### config.mk
export PLATFORM = asap7
export DESIGN_NAME = problem1
export DESIGN_NICKNAME = d
export VERILOG_FILES = /design/src/rtl/problem1.sv
export SDC_FILE = /design/constraint.sdc
export NUM_CORES = 1
export LEC_CHECK = 0
export BUFFER_PORTS_ARGS = -buffer_cell BUFx2_ASAP7_75t_R
export CORE_AREA = 1 1 5.1 5.3
export CORNER = TC
export CTS_CLUSTER_SIZE = 40
export DETAILED_ROUTE_END_ITERATION = 12
export DIE_AREA = 0 0 6.1 6.3
export PLACE_DENSITY = 0.8
export SYNTH_ARGS = -nofsm -noshare
export SYNTH_HDL_FRONTEND = slang
export SYNTH_SLANG_ARGS = --single-unit
### constraint.sdc
# times in ps, capacitances in fF
create_clock -name clk -period 245 [get_ports clk]
set_input_delay 49 -clock clk [delete_from_list [all_inputs] [get_ports clk]]
set_output_delay 49 -clock clk [all_outputs]
set_load 0.5 [all_outputs]
### src/rtl/problem1.sv
// Three-input truth-table evaluator (default: majority) with a registered copy of
// the output and a saturating rising-edge counter. Optional macro: PROBLEM1_SYNC_EN.
module problem1 #(
  parameter logic [7:0] TT    = 8'b1110_1000,
  parameter int         CNT_W = 8
) (
  output logic             X,
  input  logic             A,
  input  logic             B,
  input  logic             C,
  input  logic             clk,
  input  logic             rst_n,
  output logic             x_q,
  output logic [CNT_W-1:0] rise_cnt,
  input  logic             cnt_clr
);

  logic x_d;
  logic rise;

  // An unknown index yields X, so unknown inputs are never masked to 0.
  assign X = TT[{A, B, C}];

`ifdef PROBLEM1_SYNC_EN
  logic [2:0] sync1;
  logic [2:0] sync2;

  // NOTE: sequential state uses non-blocking assignments so every flop samples
  // the pre-edge value of its source and the two stages stay distinct.
  always_ff @(posedge clk or negedge rst_n) begin
    if (!rst_n) begin
      sync1 <= '0;
      sync2 <= '0;
    end else begin
      sync1 <= {A, B, C};
      sync2 <= sync1;
    end
  end

  assign x_d = TT[sync2];
`else
  assign x_d = X;
`endif

  // x_q itself holds the previous registered value, so a rise is "new 1, old 0".
  assign rise = x_d & ~x_q;

  always_ff @(posedge clk or negedge rst_n) begin
    if (!rst_n) begin
      x_q      <= 1'b0;
      rise_cnt <= '0;
    end else begin
      x_q <= x_d;
      if (cnt_clr) begin
        rise_cnt <= '0;
      end else if (rise && (rise_cnt != {CNT_W{1'b1}})) begin
        rise_cnt <= rise_cnt + CNT_W'(1);
      end
    end
  end

endmodule

After elaboration in Yosys (flattened, before gate mapping)

Memory sizes are Yosys's and may differ from the RTL's.
Index checks and enable logic that the tools add are counted.

Register bits after elaboration: 9
Bits in read-only memories: 8
Input port bits: 6
Output and inout port bits: 10
Word-level logic and storage cells: 13
Memories: 1

Memories:

| memory          | words | bits a word | read ports | clocked after memory_dff | wr ports | line | source |
|---|---|---|---|---|---|---|---|
| (no name shown) | 8     | 1           | 1          | 0                        | 0        | 22   | `assign X = TT[{A, B, C}];` |

$add $sub $neg: 1
$lt $le $gt $ge: 1
Eq/ne operators: 1
Multiplexer cells: 3
Bitwise operators: 2
Reductions and logical operators: 2

Operators with widths:

| operator                                            | count |
|---|---|
| two-way mux 8 bit                                   | 2 |
| adder 8 x 1 -> 8 bit (second input constant)        | 1 |
| inequality test 8 bit (second input constant)       | 1 |
| < comparator 3 x 4 -> 1 bit (second input constant) | 1 |
| nonzero test 2 bit                                  | 1 |
| AND 1 bit                                           | 1 |
| logical AND 1 bit                                   | 1 |
| two-way mux 1 bit                                   | 1 |
| NOT 1 bit                                           | 1 |

Longest topological paths before layout

Gate-level depths: netlist of run 1.

Word-level depth: 6
Mapped depth: 4
Gate-level depth less buffers: 4

Worst setup path after synthesis of run 1

Ideal clock, no wire load.

Kind: flip-flop to flip-flop
Start: register rise_cnt[4]
End: register rise_cnt[0]
Setup time: 18.7 ps
Arrival: 219.2 ps
Required time: 226.3 ps
Setup slack: 7.0 ps
Cell stages (with the launch flop): 5
Buffers on the path: 0
Period minus slack after synthesis: 238.0 ps
Cell sequence: DFFASRHQNx1 -> OR5x1 -> OA211x2 -> XNOR2x2 -> AND2x2

Longest elaborated chain between the ends: 3

RTL lines:

| element                      | line | source |
|---|---|---|
| start: declaration           | 14   | `output logic [CNT_W-1:0] rise_cnt,` |
| start signal: assignment     | 57   | `rise_cnt <= rise_cnt + CNT_W'(1);` |
| inequality test 8 bit        | 56   | `end else if (rise && (rise_cnt != {CNT_W{1'b1}})) begin` |
| logical AND 1 bit            | 56   |  |
| nonzero test 2 bit (no line) | -    |  |

No other way between the ends.
A chain may end at the register's enable or synchronous reset.

Worst setup path in the final report of run 1

Start: register rise_cnt[5]
End: register rise_cnt[0]

The elaborated chain is that of the path after synthesis.

==> results of run 1 <==
## metal layers
metal / share of wire [%] / up-vias
M2: 33 / 311
M3: 49 / 25
M4: 7.8 / 15
M1: - / 219
M6: 0 / 0
M7: 0 / -
M5: 8.5 / 0
## cells in the final DEF (no fill, tap or decap)
cell	synthesis	routed
NOR3x1	2	2
NOR2x1	1	1
AOI211x1	2	2
AOI21x1	2	2
XNOR2x2	1	1
AO21x1	2	2
AND3x1	1	1
BUFx3	0	4
OR5x2	1	1
BUFx2	0	19
AND2x2	2	2
OR4x1	1	1
INVx1	11	11
DFFASRHQNx1	9	9
OA211x2	3	3
AND4x2	1	1
OA21x2	3	3
NAND3x1	1	1
OR3x1	1	1
OR5x1	1	1
AND4x1	1	1
TIEHIx1	1	9
MAJx3	1	1
## registers in the layout, indices dropped and copies added, names as in the netlist
register  flops
x_q           1
rise_cnt      8
## metrics by stage
step / total power (µW) / utilization (%) / hold slack, ps / setup slack [ps]
2_1_floorplan: 35.6 / - / 27.8 / 7.03
3_3_place_gp: 40.5 / 59.8 / 50.5 / 18.0
3_5_place_dp: 40.7 / 59.8 / 50.9 / 14.0
4_1_cts: 72.1 / 61.6 / 4.74 / 9.51
5_1_grt: 74.8 / 61.6 / 3.87 / 4.42
6_report: 71.9 / 61.6 / 5.08 / 10.5
## worst max-delay path: cells and delay by family, from the launching register on
kind	cells	cell delay (ps)
DFF	1	75
and+or+nand+nor	2	74
AOI/OAI and AO/OA	1	39
xor gates and xnor gates	1	29
## logic make-up (layout without fill, tap and decap cells)
family          count (synthesis)  count (layout)  synth area share, %
compound gates                 12              12                 19.8
xor+xnor                        1               1                 2.24
fa+ha+maj                       1               1                 2.04
buf+inv                        11              34                 6.73
flops                           9               9                 47.8
other cells                     1               9                0.612
simple gates                   13              13                 20.8
## worst max path at each step
stage          slack, ps  cells past startpoint           to   startpoint
3_3_place_gp          18                      4  rise_cnt[0]  rise_cnt[5]
5_1_grt                4                      4  rise_cnt[0]  rise_cnt[5]
3_5_place_dp          14                      4  rise_cnt[0]  rise_cnt[5]
4_1_cts               10                      4  rise_cnt[0]  rise_cnt[5]
6_report              10                      4  rise_cnt[0]  rise_cnt[5]
2_1_floorplan          7                      4  rise_cnt[0]  rise_cnt[4]
## layout make-up
type                            instances  share of cell area, %
Clock buffer                            4                   2.89
Tap cell                               30                   8.66
Multi-Input combinational cell         27                   31.7
Tie cell                                9                   3.90
Timing Repair Buffer                   19                   14.3
Sequential cell                         9                   33.8
Inverter                               11                   4.76
## power groups by stage
stage | Sequential (µW) | Combinational, µW | Clock, µW
after floorplan | 29.2 | 6.37 | 0
after global placement | 29.4 | 11.0 | 0
after detailed placement | 29.5 | 11.2 | 0
after CTS | 28.8 | 11.2 | 32.1
after global routing | 28.9 | 11.8 | 34.0
final | 28.8 | 11.1 | 32.0
==> out/qor.csv, run 1 <==
metric,value,unit
Overflow after GRT,0,
kind of critical path,flop to flop,
number of global-route vias before repair,587,
Worst Path Required,267,ps
Sequential Power Share,40.1,%
post-CTS sizing,0,
"FF+latch count, synth",9,
top-area cell type share of the netlist area,47.8,%
DRC,0,
clk buf depth,2,
setup bufs post-CTS,0,
wire length on M2,47,µm
Fmax,4260,MHz
Tightest Pin Transition,57.3,ps
CTS Buf Count,3,
num ports,16,
detailed placer's ending HPWL,117,µm
Post-synth top flop,DFFASRHQNx1,
final setup fails,0,
sequential area share after synthesis,47.8,%
CP max stage cell,DFFASRHQNx1,
DRT antenna net count,0,
Setup crit end kind,flop,
cell breakdown of the critical path,OR5x1 > OA211x2 > XNOR2x2 > AND2x2,
Vias/cell,5.23,
synth-to-layout area growth,41.4,%
placed cells,105,
filler-free cell count of the finished design,109,
syn_area_per_cell,0.149,µm²
FF-to-FF End,rise_cnt[0],
cell count after synthesis,48,
worst skew pair latency,39,ps
# hold bufs at CTS,0,
share of cells above drive strength 1,44.3,%
root buffer selected by CTS,BUFx2,
max-cap check violation count,0,
Sw Ratio,31.8,%
Ys Warns,1,
TNS Setup,0,ps
flop2flop setup slack,10,ps
clock sink count,9,
count of cell types in the netlist,21,
worst stage delay on the critical path,75,ps
gpl congestion,0.485,
first-pass GRT wire length,237,µm
worst r2r src,rise_cnt[5],
Worst Reg-to-Reg Cells,4,
Die Area,38.4,µm²
Vert. Die Dim,6.30,µm
crit path max fanout,4,
Tcrit/Tclk final,95.7,%
largest net degree at the start of global routing,10,
P_int,49.0,µW
most frequent cell after synthesis,INVx1,
commonest cells in the synthesized netlist,"INVx1 (11), DFFASRHQNx1 (9), OA211x2 (3), OA21x2 (3)",
DRT Pass-1 Iters,2,
Final Cell Area,10.1,µm²
multi-input combinational cell area,3.21,µm²
Final nets,86,
Sequential Area,3.41,µm²
crit start category,flop,
critical path arrival,257,ps
outcome,"finished, final reports clean",
GRT Overall Usage,5.33,%
floorplan core area,16.4,µm²
initial drt markers,1,
# fillers,97,
layer with the highest usage,M3,
Final Hold Fails,0,
P_sw,22.9,µW
RSZ-0062 raised after global routing,false,
Power Density,7120,nW/µm²
die width,6.10,µm
placed inst area,9.81,µm²
n_diodes,0,
Yosys top cell by area,DFFASRHQNx1,
slew margin rel.,82.1,%
clk slew on worst S/H paths,18,ps
Clock power frac,44.5,%
Rows,15,
M2 Usage GRT,9.37,%
number of port buffers,15,
GRT M4 Usage,2.87,%
M3 wire len,69,µm
grt M3 use,9.68,%
DR WL/cell,1.29,µm
peak supply drop,1.84,mV
DR WL M4,11,µm
Min-Delay Path Class,input pin to asynchronous set/reset pin,
Comb power frac,15.4,%
H-tree levels,1,
share of flip-flops with an asynchronous set or reset,100,%
"Min Clock Period, post-route",235,ps
CTS tree,done,
clk_skew,2.04,ps
Total Wirelength,141,µm
synth top area cells,"DFFASRHQNx1 (48%), INVx1 (6.7%), AOI211x1 (4.9%), OA211x2 (4.9%), NOR3x1 (4.5%)",
Syn Std Cell Area,7.14,µm²
Initial Utilization,43.6,%
total vias in the final route,570,
Pins Over Slew Limit,0,
P_leak,0.00719,µW
Power figures use the tool's default switching activity.
==> inputs of run 2 (changes only) <==
==> constraint.sdc (replaced) <==
# times in ps, capacitances in fF
create_clock -name clk -period 245 [get_ports clk]
set_input_delay 36.75 -clock clk [delete_from_list [all_inputs] [get_ports clk]]
set_output_delay 36.75 -clock clk [all_outputs]
set_load 0.5 [all_outputs]
==> out/qor.csv, run 2 (synthesized netlist as in run 1, its figures left out) <==
metric,value,unit,change
num ports,16,,unchanged
floorplan core area,16.4,µm²,unchanged
Tcrit/Tclk final,95.7,%,about the same
crit start category,flop,,unchanged
crit path max fanout,4,,unchanged
Initial Utilization,43.6,%,unchanged
Top reg by flops,rise_cnt,,unchanged
critical path arrival,259,ps,was 257 ps
CTS Buf Count,3,,unchanged
clock sink count,9,,unchanged
detailed placer's ending HPWL,115,µm,was 117 µm
FF-to-FF End,rise_cnt[0],,unchanged
n_diodes,0,,unchanged
synth-to-layout area growth,41.2,%,was 41.4%
DRT Pass-1 Iters,2,,unchanged
H-tree levels,1,,unchanged
most frequent cells in the layout,"BUFx2 (20), INVx1 (11), DFFASRHQNx1 (9), TIEHIx1 (9)",,"was BUFx2 (19), INVx1 (11), DFFASRHQNx1 (9), TIEHIx1 (9), BUFx3 (4)"
share of cells above drive strength 1,44.3,%,unchanged
largest net degree at the start of global routing,10,,unchanged
Die Area,38.4,µm²,unchanged
top flop regs,"rise_cnt: 8 flops, x_q: 1 flops",,unchanged
clk_skew,2.24,ps,was 2.04 ps
flop2flop setup slack,11,ps,was 10 ps
die width,6.10,µm,unchanged
number of port buffers,15,,unchanged
max FFs per register,8,,unchanged
initial drt markers,14,,was 1
clk slew on worst S/H paths,18,ps,about the same
Pins Over Slew Limit,0,,unchanged
Total Wirelength,141,µm,unchanged
final setup fails,0,,unchanged
worst r2r src,rise_cnt[5],,unchanged
TNS Setup,0,ps,unchanged
Overflow after GRT,0,,unchanged
Setup crit end kind,flop,,unchanged
Vias/cell,5.37,,was 5.23
max-cap check violation count,0,,unchanged
slew margin rel.,82.4,%,was 82.1%
Final Cell Area,10.1,µm²,about the same
CTS tree,done,,unchanged
P_leak,0.00705,µW,was 0.00719 µW
Vert. Die Dim,6.30,µm,unchanged
placed inst area,9.72,µm²,was 9.81 µm²
gpl congestion,0.472,,was 0.485
total vias in the final route,585,,was 570
GRT Overall Usage,5.13,%,was 5.33%
Tightest Pin Transition,56.3,ps,was 57.3 ps
DR WL/cell,1.29,µm,unchanged
kind of critical path,flop to flop,,unchanged
DRT antenna net count,0,,unchanged
Final nets,86,,unchanged
DRC,0,,unchanged
Fmax,4270,MHz,was 4260 MHz
number of global-route vias before repair,568,,was 587
Worst Path Required,269,ps,was 267 ps
peak supply drop,1.87,mV,was 1.84 mV
"commonest non-fill, non-tap cell in the layout",BUFx2,,unchanged
clk buf depth,2,,unchanged
Power Density,7130,nW/µm²,was 7120 nW/µm²
Final Hold Fails,0,,unchanged
Worst Reg-to-Reg Cells,4,,unchanged
"Min Clock Period, post-route",234,ps,was 235 ps
RSZ-0062 raised after global routing,false,,unchanged
worst skew pair latency,39,ps,about the same
Min-Delay Path Class,input pin to asynchronous set/reset pin,,unchanged
root buffer selected by CTS,BUFx2,,unchanged
outcome,"finished, final reports clean",,unchanged
first-pass GRT wire length,230,µm,was 237 µm
Rows,15,,unchanged
==> run 2: changes by cell type in the layout (fill, tap and decap cells not counted) <==
cell	previous run	this run
BUFx2	19	20
BUFx3	4	3
==> run 2: timing repair <==
action | in CTS | in global routing
hold buffers | 1 | 0
setup buffers | 0 | 0
gates resized for setup | 0 | 0
endpoints found under the hold margin | 9 | 0
==> run 2: metal layers <==
| layer | wire, µm | track usage [%] |
|---|---|---|
| M2 | 46 | 9.27 |
| M3 | 69 | 9.44 |
| M4 | 12 | 2.29 |
| M5 | 12 | 4.46 |
| M6 | 0 | 0 |
| M7 | 0 | 0 |
==> run 2: power by group <==
part	switching (µW)	leakage, µW	total (µW)	internal [µW]
registers	1.74	0.00132	28.7	27.0
logic	5.57	0.00546	11.3	5.69
clock network	15.5	0.000273	32.0	16.5
==> run 2: through the flow <==
stage | worst slack, ps | power, µW | cells | utilization, % | hold slack [ps]
final | 10.6 | 72.0 | 109 | 61.5 | 7.98
after global routing | 5.87 | 74.7 | 109 | 61.5 | 6.60
after CTS | 11.7 | 72.7 | 109 | 61.5 | 7.98
after detailed placement | 13.6 | 40.6 | 104 | 59.3 | 38.9
after global placement | 18.6 | 40.5 | 104 | 59.3 | 38.8
after floorplan | 7.03 | 35.6 | 56 | - | 15.6
==> run 2: area by class of cell <==
| cell class | instances | area (µm²) |
|---|---|---|
| fillers | 104 | 6.31 |
| clock buffers | 4 | 0.292 |
| flip-flops and latches | 9 | 3.41 |
| repair buffers | 19 | 1.43 |
| tie cells | 9 | 0.394 |
| well taps | 30 | 0.875 |
| multi-input cells | 27 | 3.21 |
| inverters | 11 | 0.481 |
==> run 2: how the worst max path moves through the flow <==
| stage | start | endpoint | slack (ps) | cells after the start |
|---|---|---|---|---|
| final | rise_cnt[5] | rise_cnt[0] | 11 | 4 |
| after global routing | rise_cnt[5] | rise_cnt[0] | 6 | 4 |
| after CTS | rise_cnt[5] | rise_cnt[0] | 12 | 4 |
| after detailed placement | rise_cnt[5] | rise_cnt[0] | 14 | 4 |
| after global placement | rise_cnt[5] | rise_cnt[0] | 19 | 4 |
| after floorplan | rise_cnt[4] | rise_cnt[0] | 7 | 4 |
==> run 2: worst max-delay path, stage by stage (launching register included) <==
cell	delay, ps
DFFASRHQNx1	75
OR5x1	56
OA211x2	40
XNOR2x2	29
AND2x2	19
==> inputs of run 3 (changes only) <==
MAX_ROUTING_LAYER = M5   (was not set)
==> out/qor.csv, run 3 (synthesized netlist as in run 1, its figures left out) <==
metric,value,unit,change
Util after Layout,61.5,%,unchanged
placed cells,104,,unchanged
synth-to-layout area growth,41.2,%,unchanged
Worst Path Required,267,ps,was 269 ps
kind of critical path,flop to flop,,unchanged
gpl congestion,0.518,,was 0.472
Final nets,86,,unchanged
Worst Reg-to-Reg Cells,4,,unchanged
M2 Usage GRT,9.50,%,was 9.27%
worst skew pair latency,38,ps,was 39 ps
CP max stage cell,DFFASRHQNx1,,unchanged
Top reg by flops,rise_cnt,,unchanged
root buffer selected by CTS,BUFx2,,unchanged
Tcrit/Tclk final,96.9,%,was 95.7%
die width,6.10,µm,unchanged
Fmax,4210,MHz,was 4270 MHz
GRT M4 Usage,2.18,%,was 2.29%
CTS Buf Count,3,,unchanged
top flop regs,"rise_cnt: 8 flops, x_q: 1 flops",,unchanged
H-tree levels,1,,unchanged
Power Density,7120,nW/µm²,was 7130 nW/µm²
Pins Over Slew Limit,0,,unchanged
DRT Pass-1 Iters,2,,unchanged
Vert. Die Dim,6.30,µm,unchanged
layer with the highest usage,M2,,was M3
Setup crit end kind,flop,,unchanged
clk slew on worst S/H paths,18,ps,about the same
DRT antenna net count,0,,unchanged
max FFs per register,8,,unchanged
clk buf depth,2,,unchanged
CTS tree,done,,unchanged
crit path max fanout,4,,unchanged
outcome,"finished, final reports clean",,unchanged
CP startpoint,rise_cnt[5],,unchanged
RSZ-0062 raised after global routing,false,,unchanged
DRC,0,,unchanged
Tightest Pin Transition,56.8,ps,was 56.3 ps
P_leak,0.00705,µW,unchanged
Total Wirelength,141,µm,unchanged
largest net degree at the start of global routing,10,,unchanged
share of cells above drive strength 1,44.3,%,unchanged
filler-free cell count of the finished design,109,,unchanged
setup bufs post-CTS,0,,unchanged
Hold WS,8.67,ps,was 7.98 ps
number of global-route vias before repair,540,,was 568
placed inst area,9.72,µm²,unchanged
Final Hold Fails,0,,unchanged
crit path to,rise_cnt[0],,unchanged
most frequent cells in the layout,"BUFx2 (20), INVx1 (11), DFFASRHQNx1 (9), TIEHIx1 (9)",,unchanged
detailed placer's ending HPWL,114,µm,was 115 µm
Min-Delay Path Class,input pin to asynchronous set/reset pin,,unchanged
Vias/cell,5.15,,was 5.37
Overflow after GRT,0,,unchanged
crit start category,flop,,unchanged
"Min Clock Period, post-route",237,ps,was 234 ps
TNS Setup,0,ps,unchanged
Rows,15,,unchanged
initial drt markers,5,,was 14
DR WL/cell,1.29,µm,unchanged
worst stage delay on the critical path,76,ps,was 75 ps
floorplan core area,16.4,µm²,unchanged
total vias in the final route,561,,was 585
FF-to-FF End,rise_cnt[0],,unchanged
Final Cell Area,10.1,µm²,unchanged
critical path arrival,259,ps,about the same
worst r2r src,rise_cnt[5],,unchanged
clock sink count,9,,unchanged
peak supply drop,2.13,mV,was 1.87 mV
max-cap check violation count,0,,unchanged
clk_skew,1.96,ps,was 2.24 ps
num ports,16,,unchanged
GRT Overall Usage,6.33,%,was 5.13%
cell breakdown of the critical path,OR5x1 > OA211x2 > XNOR2x2 > AND2x2,,unchanged
n_diodes,0,,unchanged
slew margin rel.,82.3,%,was 82.4%
post-CTS sizing,0,,unchanged
first-pass GRT wire length,227,µm,was 230 µm
final setup fails,0,,unchanged
flop2flop setup slack,8,ps,was 11 ps
"commonest non-fill, non-tap cell in the layout",BUFx2,,unchanged
number of port buffers,15,,unchanged
Initial Utilization,43.6,%,unchanged
Die Area,38.4,µm²,unchanged
grt M3 use,9.36,%,was 9.44%
==> run 3: cell counts in the layout (fill, tap and decap cells not counted) <==
Identical to the previous run, type by type.
==> run 3: layout make-up <==
cell class	instances	area (µm²)
Multi-Input combinational cell	27	3.21
Tie cell	9	0.394
Inverter	11	0.481
Clock buffer	4	0.292
Tap cell	30	0.875
Fill cell	104	6.31
Sequential cell	9	3.41
Timing Repair Buffer	19	1.43
==> run 3: timing repair <==
action	CTS	global route
setup endpoints to repair	0	0
hold buffers	1	0
endpoints found under the hold margin	9	0
==> run 3: metrics by stage <==
stage | total power [µW] | setup WS, ps
CTS | 72.0 | 8.00
floorplan | 35.6 | 7.03
detailed placement | 40.5 | 14.2
global placement | 40.5 | 18.5
finish | 71.9 | 7.63
global route | 74.1 | 2.15
==> run 3: worst min-delay path by stage <==
stage / start / endpoint / slack [ps] / cells past startpoint
after floorplan: rst_n / rise_cnt[0] / 16 / 0
final: rst_n / rise_cnt[0] / 9 / 2
after global routing: rst_n / rise_cnt[6] / 8 / 2
after global placement: rst_n / rise_cnt[0] / 39 / 1
after detailed placement: rst_n / rise_cnt[1] / 39 / 1
after CTS: rst_n / rise_cnt[7] / 9 / 2
==> run 3: critical path, delay by kind of cell, from the launching register on <==
kind	cells	cell delay [ps]
compound gates	1	40
simple gates	2	75
flops	1	76
xor+xnor	1	29
==> run 3: power by group <==
group / switching (µW) / leakage (µW) / internal [µW] / total (µW)
combinational: 5.64 / 0.00546 / 5.69 / 11.3
sequential: 1.74 / 0.00132 / 27.0 / 28.7
clock: 15.3 / 0.000273 / 16.5 / 31.8
==> run 3: metal layers <==
layer | wire length [µm] | share of wire, %
M2 | 52 | 37
M5 | 10 | 7.1
M7 | 0 | 0
M3 | 68 | 48
M4 | 9 | 6.4
M6 | 0 | 0
